## src/rtl/fetch_unit.sv

```systemverilog
// fetch_unit: program-counter / fetch sequencer for the instruction ROM.
// ProgCtr is the ROM address. The PC advances sequentially, or takes an absolute
// or PC-relative branch, and it honours stall and halt requests. Start/Done form
// the handshake with the test harness. InstCount counts PC advances since the
// last Start and saturates at its maximum value.
module fetch_unit #(
   parameter int              PC_W       = 10,
   parameter int              OFF_W      = 8,
   parameter int              CNT_W      = 16,
   parameter logic [PC_W-1:0] START_ADDR = {PC_W{1'b0}}
) (
   input  logic              Clk,
   input  logic              Reset,
   input  logic              Start,
   input  logic              Stall,
   input  logic              HaltReq,
   input  logic              BranchEn,
   input  logic              BranchRel,
   input  logic [PC_W-1:0]   BranchTarget,
   input  logic [OFF_W-1:0]  BranchOffset,
   output logic [PC_W-1:0]   ProgCtr,
   output logic              Running,
   output logic              Done,
   output logic [CNT_W-1:0]  InstCount
);

   typedef enum logic [1:0] {
      S_IDLE   = 2'd0,
      S_RUN    = 2'd1,
      S_HALTED = 2'd2
   } state_t;

   state_t           r_state;
   logic [PC_W-1:0]  r_pc;
   logic [CNT_W-1:0] r_cnt;

   state_t           w_state_nx;
   logic [PC_W-1:0]  w_pc_nx;
   logic [CNT_W-1:0] w_cnt_nx;
   logic [PC_W-1:0]  w_off_ext;
   logic [CNT_W-1:0] w_cnt_inc;

   // The relative offset is sign-extended to PC width. The addition then wraps modulo 2^PC_W.
   assign w_off_ext = {{(PC_W-OFF_W){BranchOffset[OFF_W-1]}}, BranchOffset};

   // The fetch counter sticks at all-ones instead of wrapping.
   assign w_cnt_inc = (r_cnt == {CNT_W{1'b1}}) ? r_cnt
                                               : r_cnt + {{(CNT_W-1){1'b0}}, 1'b1};

   // Next-state, next-PC and next-count selection. In RUN the priority is halt > stall > branch > sequential.
   always_comb begin
      w_state_nx = r_state;
      w_pc_nx    = r_pc;
      w_cnt_nx   = r_cnt;
      case (r_state)
         S_IDLE, S_HALTED: begin
            // Start beats a simultaneous HaltReq here, because a halt only means something in RUN.
            if (Start) begin
               w_state_nx = S_RUN;
               w_pc_nx    = START_ADDR;
               w_cnt_nx   = {CNT_W{1'b0}};
            end else begin
               w_state_nx = r_state;
               w_pc_nx    = r_pc;
               w_cnt_nx   = r_cnt;
            end
         end
         S_RUN: begin
            if (HaltReq) begin
               w_state_nx = S_HALTED;
            end else if (Stall) begin
               // A branch presented during a stall is dropped. The source must hold it.
               w_pc_nx  = r_pc;
               w_cnt_nx = r_cnt;
            end else if (BranchEn) begin
               if (BranchRel) begin
                  w_pc_nx = r_pc + w_off_ext;
               end else begin
                  w_pc_nx = BranchTarget;
               end
               w_cnt_nx = w_cnt_inc;
            end else begin
               w_pc_nx  = r_pc + {{(PC_W-1){1'b0}}, 1'b1};
               w_cnt_nx = w_cnt_inc;
            end
         end
         default: begin
            w_state_nx = S_IDLE;
            w_pc_nx    = {PC_W{1'b0}};
            w_cnt_nx   = {CNT_W{1'b0}};
         end
      endcase
   end

   // State, PC and counter registers. An asynchronous reset returns them all to idle values.
   always_ff @(posedge Clk or negedge Reset) begin
      if (!Reset) begin
         r_state <= S_IDLE;
         r_pc    <= {PC_W{1'b0}};
         r_cnt   <= {CNT_W{1'b0}};
      end else begin
         r_state <= w_state_nx;
         r_pc    <= w_pc_nx;
         r_cnt   <= w_cnt_nx;
      end
   end

   assign ProgCtr   = r_pc;
   assign InstCount = r_cnt;
   assign Running   = (r_state == S_RUN);
   assign Done      = (r_state == S_HALTED);

endmodule

```

## config.mk

```make
export PLATFORM = ihp-sg13g2
export DESIGN_NAME = fetch_unit
export DESIGN_NICKNAME = d
export VERILOG_FILES = /design/src/rtl/fetch_unit.sv
export SDC_FILE = /design/constraint.sdc
export NUM_CORES = 1
export LEC_CHECK = 0
export ABC_CLOCK_PERIOD_IN_PS = 1700
export BUFFER_PORTS_ARGS = -buffer_cell sg13g2_buf_4
export CAP_MARGIN = 40
export CORE_MARGIN = 20
export CORE_UTILIZATION = 24
export CTS_CLUSTER_SIZE = 8
export DETAILED_ROUTE_END_ITERATION = 12
export PLACE_DENSITY = 0.45
export SETUP_SLACK_MARGIN = 0.1
export SLEW_MARGIN = 30
export SYNTH_ARGS = -nofsm -noshare
export SYNTH_HDL_FRONTEND = slang
export SYNTH_SLANG_ARGS = --single-unit
```

## constraint.sdc

```tcl
create_clock -name Clk -period 1.7 [get_ports Clk]
set_input_delay 0.255 -clock Clk [delete_from_list [all_inputs] [get_ports Clk]]
set_output_delay 0.255 -clock Clk [all_outputs]
set_load 0.02 [all_outputs]
```

# After elaboration in Yosys (flattened, before gate mapping)
# Index checks and enable logic that the tools add are counted.
# totals
ff_bits	28
# op_classes
n_addsub	3
eq_ne	8
n_mux	14
n_reduce_logical	5
# ops
operator	n
$mux W16	4
$mux W10	5
$pmux W16 S2	1
$pmux W10 S2	1
$add A16 B1 Y16 const B	1
$eq A16 B16 Y1 const B	1
$add A10 B1 Y10 const B	1
$add A10 B10 Y10	1
$ne A2 B2 Y1 const B	5
$mux W2	2
$pmux W2 S2	1
$reduce_and A4 Y1	1
$reduce_and A3 Y1	1
$eq A2 B1 Y1 const B	1
$eq A2 B2 Y1 const B	1
$logic_not A2 Y1	1
$reduce_and A2 Y1	1
$reduce_or A2 Y1	1

# Longest topological paths before layout
# Gate-level depths: netlist (run 1).
# depth
depth_word	6
depth_mapped	8
ltp_nobuf	7

# Worst setup path before layout (run 1)
# No wires, ideal clock.
# synth_timing
path_kind	register to register
startpoint	register r_cnt[0] (netlist: InstCount[0])
endpoint	register r_cnt[12] (netlist: InstCount[12])
setup_time_ps	122
arrival_ps	1209
required_time_ps	1578
slack_ps	369
stages_incl_launch_ff	7
n_path_buf	0
period_less_slack_ps	1331
path_cell_list	dfrbpq_1 -> and3_2 -> nand4_1 -> nor4_2 -> nand4_1 -> xor2_1 -> nor2_1
# synth_between
elab_chain_cells	5
elab_cells_between_ends	8
classes_between	1 x add/sub; 2 x eq/ne; 4 x mux; 1 x reduce/logical
# synth_rtl
element	line	text
start: declaration	35	logic [CNT_W-1:0] r_cnt;
start signal: assignment	100	r_cnt <= {CNT_W{1'b0}};
start signal: assignment	104	r_cnt <= w_cnt_nx;
$add A16 B1 Y16	48	: r_cnt + {{(CNT_W-1){1'b0}}, 1'b1};
$mux W16	47	assign w_cnt_inc = (r_cnt == {CNT_W{1'b1}}) ? r_cnt
$mux W16	71	end else if (Stall) begin
$mux W16	69	if (HaltReq) begin
$pmux W16 S2	55	case (r_state)
# Several ways; a longest one is shown, not always the timed one. The select of a mux whose other input is x is not followed.
# A chain may end at the register's enable or synchronous reset.

# Worst setup path after layout (run 1)
# Same ends and word-level chain as after synthesis.

==> qor.txt, run 1 <==
Netlist cell types -> 31
Reg2Reg Setup Slack -> 0.29 ns
Crit path DAT -> 1.49 ns
Initial drt markers -> 88
Syn_area_per_cell -> 13.64 sq um
Int Power -> 0.001262 W
Setup bufs post-CTS -> 0
Syn nets -> 312
Post_cts resized -> 0
Clock Skews -> 0.006039 ns
Num rows -> 33
Worst-path fanout max -> 6
Initial Utilization -> 0.2467
Clock-pin slew on the worst setup and hold paths -> 0.05 ns
Routed len/inst -> 28.32 microns
Period utilization -> 0.8306
CTS buffer count -> 5
Maximum vdd drop -> 3.208 mV
GRT Total Usage -> 0.04738
R2r endpoint -> InstCount[12]
Critical R2R Launch -> InstCount[0]
Post-DP HPWL -> 8154 microns
# setup viols final -> 0
Share of layout cells above drive strength 1 -> 0.1766
Gate power share -> 0.262
Finished Cell Area -> 4806 sq um
CP Launch Point -> InstCount[0]
Final Hold Slack -> 0.2271 ns
Diodes inserted -> 0
Least-Margin Pin Slew -> 0.2872 ns
Vias -> 2,201
Hold Path Stages -> 2
Switch Pwr -> 0.0004410 W
Fmax -> 0.7082 GHz
I/O Pins -> 53
Area grow syn2layout -> 22.81%
Vias/cell -> 6.271
Grt total ovfl -> 0
Worst Setup End Kind -> flip-flop
Switching share of power -> 0.2589
Htree depth -> 2
Startpoint type of the worst setup path -> flip-flop
Tapcell Cnt -> 0
Pin count of the biggest net entering global routing -> 9
Clk sink count -> 28
Max clock buf depth -> 2
DRC viols -> 0
Ys flop type -> dfrbpq_1
Hold-fix buffer count after cts -> 0
Ys Warns -> 1
Mapped cell area -> 3914 sq um
Initial antenna violation count -> 0
Final hold vios -> 0
Fill cells -> 1,093
HP Class -> in2reg
Endpoint, Worst Hold -> r_state[0]
DP Area -> 4723 sq um
Setup TNS -> 0 ns
Outcome -> finished, final reports clean
Global-route wire length before repair -> 15,180 microns
Tmin final -> 1.412 ns
Final ANT Viol Nets -> 0
Highest-count cells in the layout ignoring fill and taps -> buf_4 (57), nor2_1 (33), dfrbpq_1 (28)
TritonCTS clock tree -> built
Number of max-cap violations -> 0
Seq. cell area -> 1372 sq um
Worst rel slew slack -> 0.8855
Unrepaired setup endpoints after global routing -> no
Clk root buf -> buf_4
Vias in the first global route -> 2,277
Die W -> 167.7 microns
Seq cells post-synth -> 28
Clock Latency Late Sink -> 0.20 ns
Cells on worst reg2reg path -> 6
Power share of the clock group -> 0.149
LEAKAGE -> 711.3 nW
Max-fanout violation count -> 0
Most common cell after layout, fill and taps aside -> buf_4
Final wirelength -> 9940 microns
Area of the multi-input gates -> 2382 sq um
Power per standard cell area -> 354.5 nW/um^2
Setup CP Type -> reg2reg
TritonRoute pass-1 iters -> 4
WP data required -> 1.78 ns
Number of port buffers -> 52
Die Y -> 167.7 microns
Total die area -> 28,120 sq um
Min-delay src -> HaltReq
Fin nets -> 378
Seq pwr share -> 0.588
Final GP Congestion -> 0.5151
Max-slew violations -> 0
Post-synthesis sequential area ratio -> 0.3505
Syn Inst Count -> 287
Core Region -> 15,870 sq um
## how the worst max path moves through the flow
stage / end / slack, ns / cells after the start
final: InstCount[12] / 0.29 / 6
after detailed placement: InstCount[2] / 0.28 / 6
after global placement: InstCount[12] / 0.32 / 6
after CTS: InstCount[2] / 0.26 / 6
after global routing: InstCount[12] / 0.18 / 6
after floorplan: InstCount[12] / 0.37 / 6
## through the flow
| stage | setup slack, ns | util | total power (W) | cells |
|---|---|---|---|---|
| finish | 0.2880 | 0.3029 | 0.001704 | 351 |
| floorplan | 0.3692 | - | 0.001272 | 287 |
| CTS | 0.2570 | 0.3022 | 0.001725 | 351 |
| global route | 0.1817 | 0.3029 | 0.001791 | 351 |
| global placement | 0.3173 | 0.2977 | 0.001470 | 346 |
| detailed placement | 0.2797 | 0.2977 | 0.001472 | 346 |
## registers in the layout, indices dropped and copies added (netlist names)
signal	flops
InstCount	16
ProgCtr	10
r_state	2
## layer usage
layer,GRT usage,share of wire,routed length [microns],vias up
Metal5,0,0,0,-
Metal4,0,0.010,102,0
Metal3,0.08302,0.49,4851,16
Metal2,0.1093,0.50,4986,1007
Metal1,-,-,-,1178
## synth_stat cells (3+ instances only)
library cell / n / area share
nor2_1: 33 / 0.061
dfrbpq_1: 28 / 0.35
nand2_1: 27 / 0.050
o21ai_1: 24 / 0.056
a21oi_1: 21 / 0.049
nand3_1: 17 / 0.039
inv_1: 13 / 0.018
a21o_1: 12 / 0.039
xor2_1: 12 / 0.045
nor3_1: 10 / 0.023
nand4_1: 9 / 0.025
xnor2_1: 9 / 0.033
a221oi_1: 8 / 0.030
buf_1: 8 / 0.015
nand2b_1: 8 / 0.019
nor4_1: 8 / 0.022
a22oi_1: 5 / 0.014
and4_1: 5 / 0.019
or2_1: 5 / 0.012
mux2_1: 4 / 0.019
nor2b_1: 4 / 0.0093
and3_1: 3 / 0.0097
buf_2: 3 / 0.0070
or3_1: 3 / 0.0097
## cell families (layout without fill, tap and decap cells)
group / count (synthesis) / in the layout / synth area share
mux: 4 / 4 / 0.01855
xor+xnor: 21 / 21 / 0.07789
compound gates: 70 / 70 / 0.1868
buf+inv: 25 / 89 / 0.04358
simple gates: 139 / 139 / 0.3227
flops: 28 / 28 / 0.3505
## power by group through the flow
stage / Clock [W] / Sequential, W / Combinational (W)
final: 0.000255 / 0.00100 / 0.000447
after global routing: 0.000285 / 0.00101 / 0.000498
after CTS: 0.000266 / 0.00100 / 0.000456
after floorplan: 0 / 0.00102 / 0.000251
after detailed placement: 0 / 0.00102 / 0.000454
after global placement: 0 / 0.00102 / 0.000453
## worst max-delay path: stages, from the launching register on
cell,delay (ns)
dfrbpq_1,0.25
and3_2,0.19
nand4_1,0.22
nor4_2,0.28
nand4_1,0.18
xor2_1,0.12
nor2_1,0.05
## cell type report
cell class,instances,area share
clock buffer,5,0.01510
inverter,13,0.01472
multi-input combinational,234,0.4957
sequential,28,0.2854
timing repair buffer,71,0.1891
Power figures use the tool's default switching activity.
==> inputs of run 2 (changes only) <==
--- a/config.mk
+++ b/config.mk
@@ -5,14 +5,15 @@
 export SDC_FILE = /design/constraint.sdc
 export NUM_CORES = 1
 export LEC_CHECK = 0
-export ABC_CLOCK_PERIOD_IN_PS = 1700
+export ABC_AREA = 1
+export ABC_CLOCK_PERIOD_IN_PS = 1360
 export BUFFER_PORTS_ARGS = -buffer_cell sg13g2_buf_4
 export CAP_MARGIN = 40
 export CORE_MARGIN = 20
 export CORE_UTILIZATION = 24
 export CTS_CLUSTER_SIZE = 8
 export DETAILED_ROUTE_END_ITERATION = 12
-export PLACE_DENSITY = 0.45
+export PLACE_DENSITY = 0.46
 export SETUP_SLACK_MARGIN = 0.1
 export SLEW_MARGIN = 30
 export SYNTH_ARGS = -nofsm -noshare
==> constraint.sdc (replaced) <==
create_clock -name Clk -period 1.36 [get_ports Clk]
set_input_delay 0.204 -clock Clk [delete_from_list [all_inputs] [get_ports Clk]]
set_output_delay 0.204 -clock Clk [all_outputs]
set_load 0.02 [all_outputs]
==> run 2 against run 1 <==
Against the previous run: the run now ends with negative setup slack unresolved; clock power grew 35%; hold slack lost 0.016 ns; flip-flop and latch count unchanged; global-route usage increased by 0.11 points; sequential share of layout area fell by 2.0 points; fmax decreased by 9.4%; critical path type unchanged; critical endpoint is now ProgCtr[2]; largest cell class unchanged; largest power group unchanged.
==> qor.txt, run 2 <==
Syn_area_per_cell -> 12.61 sq um
Initial Utilization -> 0.2533
Outcome -> finished, violations left
Core Region -> 13,440 sq um
Final hold vios -> 0
Most numerous cell in the Yosys netlist -> nand2_1
Cells on worst reg2reg path -> 16
Flip-flop count of the largest register after layout -> 16
Syn Inst Count -> 270
Maximum vdd drop -> 3.465 mV
Setup CP Type -> reg2reg
TritonRoute pass-1 iters -> 4
Clk sink count -> 28
Switching share of power -> 0.3120
Setup TNS -> -2.297 ns
Fin nets -> 460
Int Power -> 0.001949 W
CP Launch Point -> ProgCtr[0]
DRC viols -> 0
TritonCTS clock tree -> built
Gate power share -> 0.411
Post-synthesis sequential area ratio -> 0.4028
Seq cells post-synth -> 28
Startpoint type of the worst setup path -> flip-flop
Largest family of logic cells by synthesized area -> simple AND/OR/NAND/NOR gates
Fill cells -> 885
Max-fanout violation count -> 0
CTS buffer count -> 5
Ys flop type -> dfrbpq_1
Max clock buf depth -> 2
# setup viols final -> 20
Die Y -> 159.1 microns
Vias -> 2,228
Hold-fix buffer count after cts -> 0
WP data required -> 1.43 ns
Complex-gate fraction of the synthesized area -> 0.1758
Clk root buf -> buf_4
Switch Pwr -> 0.0008841 W
Crit path DAT -> 1.62 ns
Most common cell after layout, fill and taps aside -> buf_1
DP Area -> 4570 sq um
Grt total ovfl -> 0
Total die area -> 25,320 sq um
I/O Pins -> 53
Area leader, netlist -> dfrbpq_1
Share of layout cells above drive strength 1 -> 0.2775
Fin worst setup slack -> -0.1985 ns
Multiplexer share of the synthesized area -> 0
Grt peak-use layer -> Metal2
Critical R2R Launch -> ProgCtr[0]
Metal4 GRT Util -> 0
Initial drt markers -> 91
Worst rel slew slack -> 0.9136
Pin count of the biggest net entering global routing -> 9
Period utilization -> 1.146
Clock Latency Late Sink -> 0.20 ns
Initial antenna violation count -> 0
Power share of the clock group -> 0.122
Post-DP HPWL -> 6882 microns
Vias in the first global route -> 2,328
Clock-pin slew on the worst setup and hold paths -> 0.05 ns
Simple-Gate Fraction of Synth Area -> 0.2962
Final wirelength -> 9214 microns
Overall power -> 0.002833 W
Reg2Reg Setup Slack -> -0.20 ns
Top cells by area, synth -> dfrbpq_1 (40%), nand2_1 (11%), o21ai_1 (7.7%)
Htree depth -> 2
Area grow syn2layout -> 52.53%
Highest-count cells in the layout ignoring fill and taps -> buf_1 (98), buf_4 (57), nand2_1 (42)
Fmax -> 0.6416 GHz
Metal3 usage in global routing -> 0.08090
Yosys top cell area share -> 0.4028
Worst Setup End Kind -> flip-flop
Tmin final -> 1.559 ns
XOR/XNOR share of the synthesized area -> 0.03836
Power per standard cell area -> 545.5 nW/um^2
Num rows -> 30
Unrepaired setup endpoints after global routing -> yes
Vias/cell -> 5.110
Diodes inserted -> 0
Max-slew violations -> 0
Setup crit end -> ProgCtr[2]
Tapcell Cnt -> 0
Final ANT Viol Nets -> 0
Mapped cell area -> 3406 sq um
Syn nets -> 295
Failing checks -> negative setup slack
Seq pwr share -> 0.468
Ys Warns -> 1
Number of port buffers -> 52
LEAKAGE -> 543.2 nW
Number of max-cap violations -> 0
R2r endpoint -> ProgCtr[2]
HP Class -> in2async
Routed len/inst -> 21.13 microns
Global-route wire length before repair -> 14,180 microns
Metal2 Track Usage GR -> 0.1173
Final GP Congestion -> 0.5243
Worst-path fanout max -> 3
GRT Total Usage -> 0.04853
Finished Cell Area -> 5195 sq um
Die W -> 159.1 microns
Commonest cells in the netlist -> nand2_1 (52), inv_1 (41), o21ai_1 (29), a21oi_1 (28), dfrbpq_1 (28)
Least-Margin Pin Slew -> 0.2166 ns
Clock Skews -> 0.004214 ns
Netlist cell types -> 27
==> run 2: cell types whose count changed after synthesis, moves of 7 or more <==
cell and delta:
inv_1 +28, nand2_1 +25, a21o_1 -11, nor2_1 -9, nand4_1 -8, nor4_1 -8
xor2_1 -8, a21oi_1 +7
==> run 2: kinds of logic (layout without fill, tap and decap cells) <==
family | count (synthesis) | in the layout
flip-flops | 28 | 28
XOR/XNOR | 9 | 9
buffers and inverters | 48 | 214
AND/OR/NAND/NOR | 122 | 122
AO/OA/AOI/OAI | 63 | 63
==> run 2: worst min-delay path by stage <==
stage,from,endpoint,slack (ns),cells after the start
floorplan,r_state[0],r_state[0],0.28,1
global placement,r_state[0],r_state[0],0.30,1
detailed placement,InstCount[6],InstCount[6],0.30,2
CTS,HaltReq,r_state[1],0.20,3
global route,Reset,InstCount[11],0.20,1
finish,Reset,InstCount[11],0.21,1
==> run 2: final cells by class <==
type | instances | area (sq um) | share of cell area
flip-flops and latches | 28 | 1381 | 0.2658
repair buffers | 162 | 1609 | 0.3098
clock buffers | 8 | 94.35 | 0.01816
inverters | 44 | 254.0 | 0.04890
multi-input cells | 194 | 1856 | 0.3573
==> run 2: critical path, cell delays in order, from the launching register on <==
cell      delay, ns
dfrbpq_2       0.20
nand2_2        0.06
o21ai_1        0.14
buf_1          0.11
buf_1          0.08
buf_1          0.07
buf_1          0.06
buf_1          0.06
buf_1          0.07
buf_2          0.07
buf_2          0.07
buf_2          0.07
buf_2          0.07
nor2_2         0.03
o21ai_1        0.11
nand3_1        0.11
o21ai_1        0.06
==> run 2: power groups by stage <==
stage	clock network, W	logic [W]	registers (W)
2_1_floorplan	0	0.000483	0.00139
3_3_place_gp	0	0.000966	0.00135
3_5_place_dp	0	0.000969	0.00135
4_1_cts	0.000361	0.00108	0.00133
5_1_grt	0.000387	0.00129	0.00134
6_report	0.000344	0.00116	0.00133
==> run 2: timing repair <==
| item | CTS | global route |
|---|---|---|
| setup endpoints to repair | 20 | 25 |
| pin swaps | 10 | 17 |
| setup buffers | 47 | 7 |
| gates resized for setup | 14 | 22 |
==> run 2: per-stage QoR <==
stage | utilization | hold slack [ns] | setup slack, ns | instances
global route | 0.3864 | 0.1962 | -0.3633 | 436
CTS | 0.3769 | 0.2031 | -0.1243 | 429
finish | 0.3864 | 0.2109 | -0.1985 | 436
detailed placement | 0.3399 | 0.3019 | -0.1678 | 374
global placement | 0.3399 | 0.3041 | -0.1263 | 374
floorplan | - | 0.2830 | -0.1070 | 270
==> run 2: per-layer routing <==
metal	routed length (microns)	share of wire	up-vias
Metal1	-	-	1234
Metal2	4908	0.53	974
Metal3	4219	0.46	20
Metal4	86	0.0093	0
Metal5	0	0	-
==> inputs of run 3 (changes only) <==
--- a/config.mk
+++ b/config.mk
@@ -6,14 +6,14 @@
 export NUM_CORES = 1
 export LEC_CHECK = 0
 export ABC_AREA = 1
-export ABC_CLOCK_PERIOD_IN_PS = 1360
+export ABC_CLOCK_PERIOD_IN_PS = 1300
 export BUFFER_PORTS_ARGS = -buffer_cell sg13g2_buf_4
 export CAP_MARGIN = 40
 export CORE_MARGIN = 20
 export CORE_UTILIZATION = 24
 export CTS_CLUSTER_SIZE = 8
 export DETAILED_ROUTE_END_ITERATION = 12
-export PLACE_DENSITY = 0.46
+export PLACE_DENSITY = 0.47
 export SETUP_SLACK_MARGIN = 0.1
 export SLEW_MARGIN = 30
 export SYNTH_ARGS = -nofsm -noshare
==> constraint.sdc (replaced) <==
create_clock -name Clk -period 1.3 [get_ports Clk]
set_input_delay 0.195 -clock Clk [delete_from_list [all_inputs] [get_ports Clk]]
set_output_delay 0.195 -clock Clk [all_outputs]
set_load 0.02 [all_outputs]
==> run 3 against run 2 <==
Against the previous run: highest routed layer unchanged; via count shrank 0.99%; sequential power grew 4%; non-clock buffer count shrank 11; largest cell class unchanged; the run still ends with negative setup slack unresolved; global-route usage shrank 0.14 points; largest power group unchanged.
==> qor.txt, run 3 (synthesis gave the netlist of run 2 again) <==
LEAKAGE -> 544.9 nW
Initial antenna violation count -> 0
Setup TNS -> -2.641 ns
Pre-CTS WS -> -0.1863 ns
Switch Pwr -> 0.0008961 W
Switching share of power -> 0.3107
Vias/cell -> 5.203
Area grow syn2layout -> 49.12%
I/O Pins -> 53
Startpoint type of the worst setup path -> flip-flop
Clk sink count -> 28
CP Launch Point -> ProgCtr[0]
Pin count of the biggest net entering global routing -> 9
HP Class -> in2async
Top cell family by delay on the critical path -> buffers and inverters
Critical-path cell list -> nand2_2, o21ai_1, nand2_2, nand2_2, buf_1, buf_1, buf_1, buf_1, buf_1, buf_1, buf_1, buf_2, xnor2_1, a21oi_2, a21oi_2, o21ai_1
GRT Total Usage -> 0.04718
Hold-fix buffer count after cts -> 0
Htree depth -> 2
Period utilization -> 1.144
Critical-path top delay cell -> dfrbpq_2
Max clock buf depth -> 2
Clk root buf -> buf_4
Seq. cell area -> 1381 sq um
DRC viols -> 0
CTS buffer count -> 5
Die W -> 159.1 microns
Post-DP HPWL -> 6964 microns
Vias in the first global route -> 2,256
Number of max-cap violations -> 0
Final ANT Viol Nets -> 0
Seq pwr share -> 0.480
Worst rel slew slack -> 0.8976
Failing checks -> negative setup slack
Worst-path fanout max -> 2
Share of layout cells above drive strength 1 -> 0.2689
Least-Margin Pin Slew -> 0.2566 ns
Clock-pin slew on the worst setup and hold paths -> 0.05 ns
Core Region -> 13,440 sq um
Total die area -> 25,320 sq um
WP data required -> 1.38 ns
Int Power -> 0.001988 W
Vias -> 2,206
Max-slew violations -> 0
Tapcell Cnt -> 0
Max-fanout violation count -> 0
TritonRoute pass-1 iters -> 4
Critical R2R Launch -> ProgCtr[0]
CP peak stage delay -> 0.20 ns
Number of port buffers -> 52
Die Y -> 159.1 microns
Maximum vdd drop -> 3.357 mV
Fmax -> 0.6727 GHz
Worst path most repeated cell -> buf_1
TritonCTS clock tree -> built
Initial drt markers -> 80
Initial Utilization -> 0.2533
Final hold vios -> 0
Worst Setup End Kind -> flip-flop
Fin worst setup slack -> -0.1867 ns
Final GP Congestion -> 0.5233
Clock Latency Late Sink -> 0.20 ns
Fin nets -> 449
Routed len/inst -> 20.85 microns
Gate power share -> 0.401
Clock Skews -> 0.003850 ns
Global-route wire length before repair -> 13,850 microns
Num rows -> 30
Flip-flop count of the largest register after layout -> 16
Fill cells -> 907
Final wirelength -> 8842 microns
Power per standard cell area -> 567.9 nW/um^2
Tmin final -> 1.487 ns
Outcome -> finished, violations left
Diodes inserted -> 0
Unrepaired setup endpoints after global routing -> yes
Crit path DAT -> 1.57 ns
Grt total ovfl -> 0
Most common cell after layout, fill and taps aside -> buf_1
Highest-count cells in the layout ignoring fill and taps -> buf_1 (91), buf_4 (58), nand2_1 (41)
Power share of the clock group -> 0.120
# setup viols final -> 22
Setup CP Type -> reg2reg
Critical path buffers and inverters -> 8
Area of the multi-input gates -> 1845 sq um
[run 3: cell count changes in the layout (fill, tap and decap cells not counted)]
cell / previous run / this run
buf_1: 98 / 91
buf_2: 13 / 8
buf_4: 57 / 58
buf_8: 2 / 1
nand2_1: 42 / 41
nand2_2: 16 / 17
nor2_1: 19 / 21
nor2_2: 10 / 8
nor3_1: 2 / 3
nor3_2: 3 / 2
[run 3: repair_timing]
action                                  4_1_cts  5_1_grt
pin swaps                                     4       11
setup buffers                                31        7
gates resized for setup                      12       13
endpoints found under the setup margin       20       24
[run 3: worst reg2reg max path, stage by stage (launching register included)]
cell and delay (ns):
dfrbpq_2 0.20, nand2_2 0.06, o21ai_1 0.15, nand2_2 0.09, nand2_2 0.05, buf_1 0.07
buf_1 0.07, buf_1 0.07, buf_1 0.07, buf_1 0.07, buf_1 0.06, buf_1 0.07
buf_2 0.07, xnor2_1 0.09, a21oi_2 0.07, a21oi_2 0.06, o21ai_1 0.06
[run 3: path summary, 6_finish.rpt]
kind | end | slack, ns | cells after the start
max | ProgCtr[3] | -0.19 | 16
min | InstCount[10] | 0.21 | 1
max reg2reg | ProgCtr[3] | -0.19 | 16
min reg2reg | InstCount[6] | 0.32 | 2
max in group asynchronous | ProgCtr[3] | 0.77 | 2
min in group Clk | r_state[1] | 0.21 | 3
[run 3: power by group through the flow]
stage | clock, W | combinational, W | sequential [W]
floorplan | 0 | 0.000506 | 0.00146
global placement | 0 | 0.00103 | 0.00141
detailed placement | 0 | 0.00103 | 0.00141
CTS | 0.000360 | 0.00112 | 0.00138
global route | 0.000389 | 0.00128 | 0.00139
finish | 0.000345 | 0.00116 | 0.00138
[run 3: routing by layer]
| metal | track usage | vias up | wire [microns] |
|---|---|---|---|
| Metal4 | 0 | 0 | 103 |
| Metal2 | 0.1098 | 983 | 4492 |
| Metal5 | 0 | - | 0 |
| Metal3 | 0.08185 | 17 | 4246 |
| Metal1 | - | 1206 | - |
[run 3: area by class of cell]
type                    count  area share
flip-flops and latches     28      0.2719
repair buffers            151      0.2976
inverters                  44     0.05002
clock buffers               7     0.01715
multi-input cells         194      0.3633
[run 3: per-stage QoR]
step           instances  utilization  cell area (sq um)  hold WS (ns)  total power [W]
2_1_floorplan        270            -               3449        0.2830         0.001965
3_5_place_dp         379       0.3433               4616        0.3042         0.002439
5_1_grt              424       0.3777               5079        0.2000         0.003064
4_1_cts              417       0.3707               4984        0.2035         0.002860
3_3_place_gp         379       0.3433               4616        0.2984         0.002441
6_report             424       0.3777               5079        0.2111         0.002884
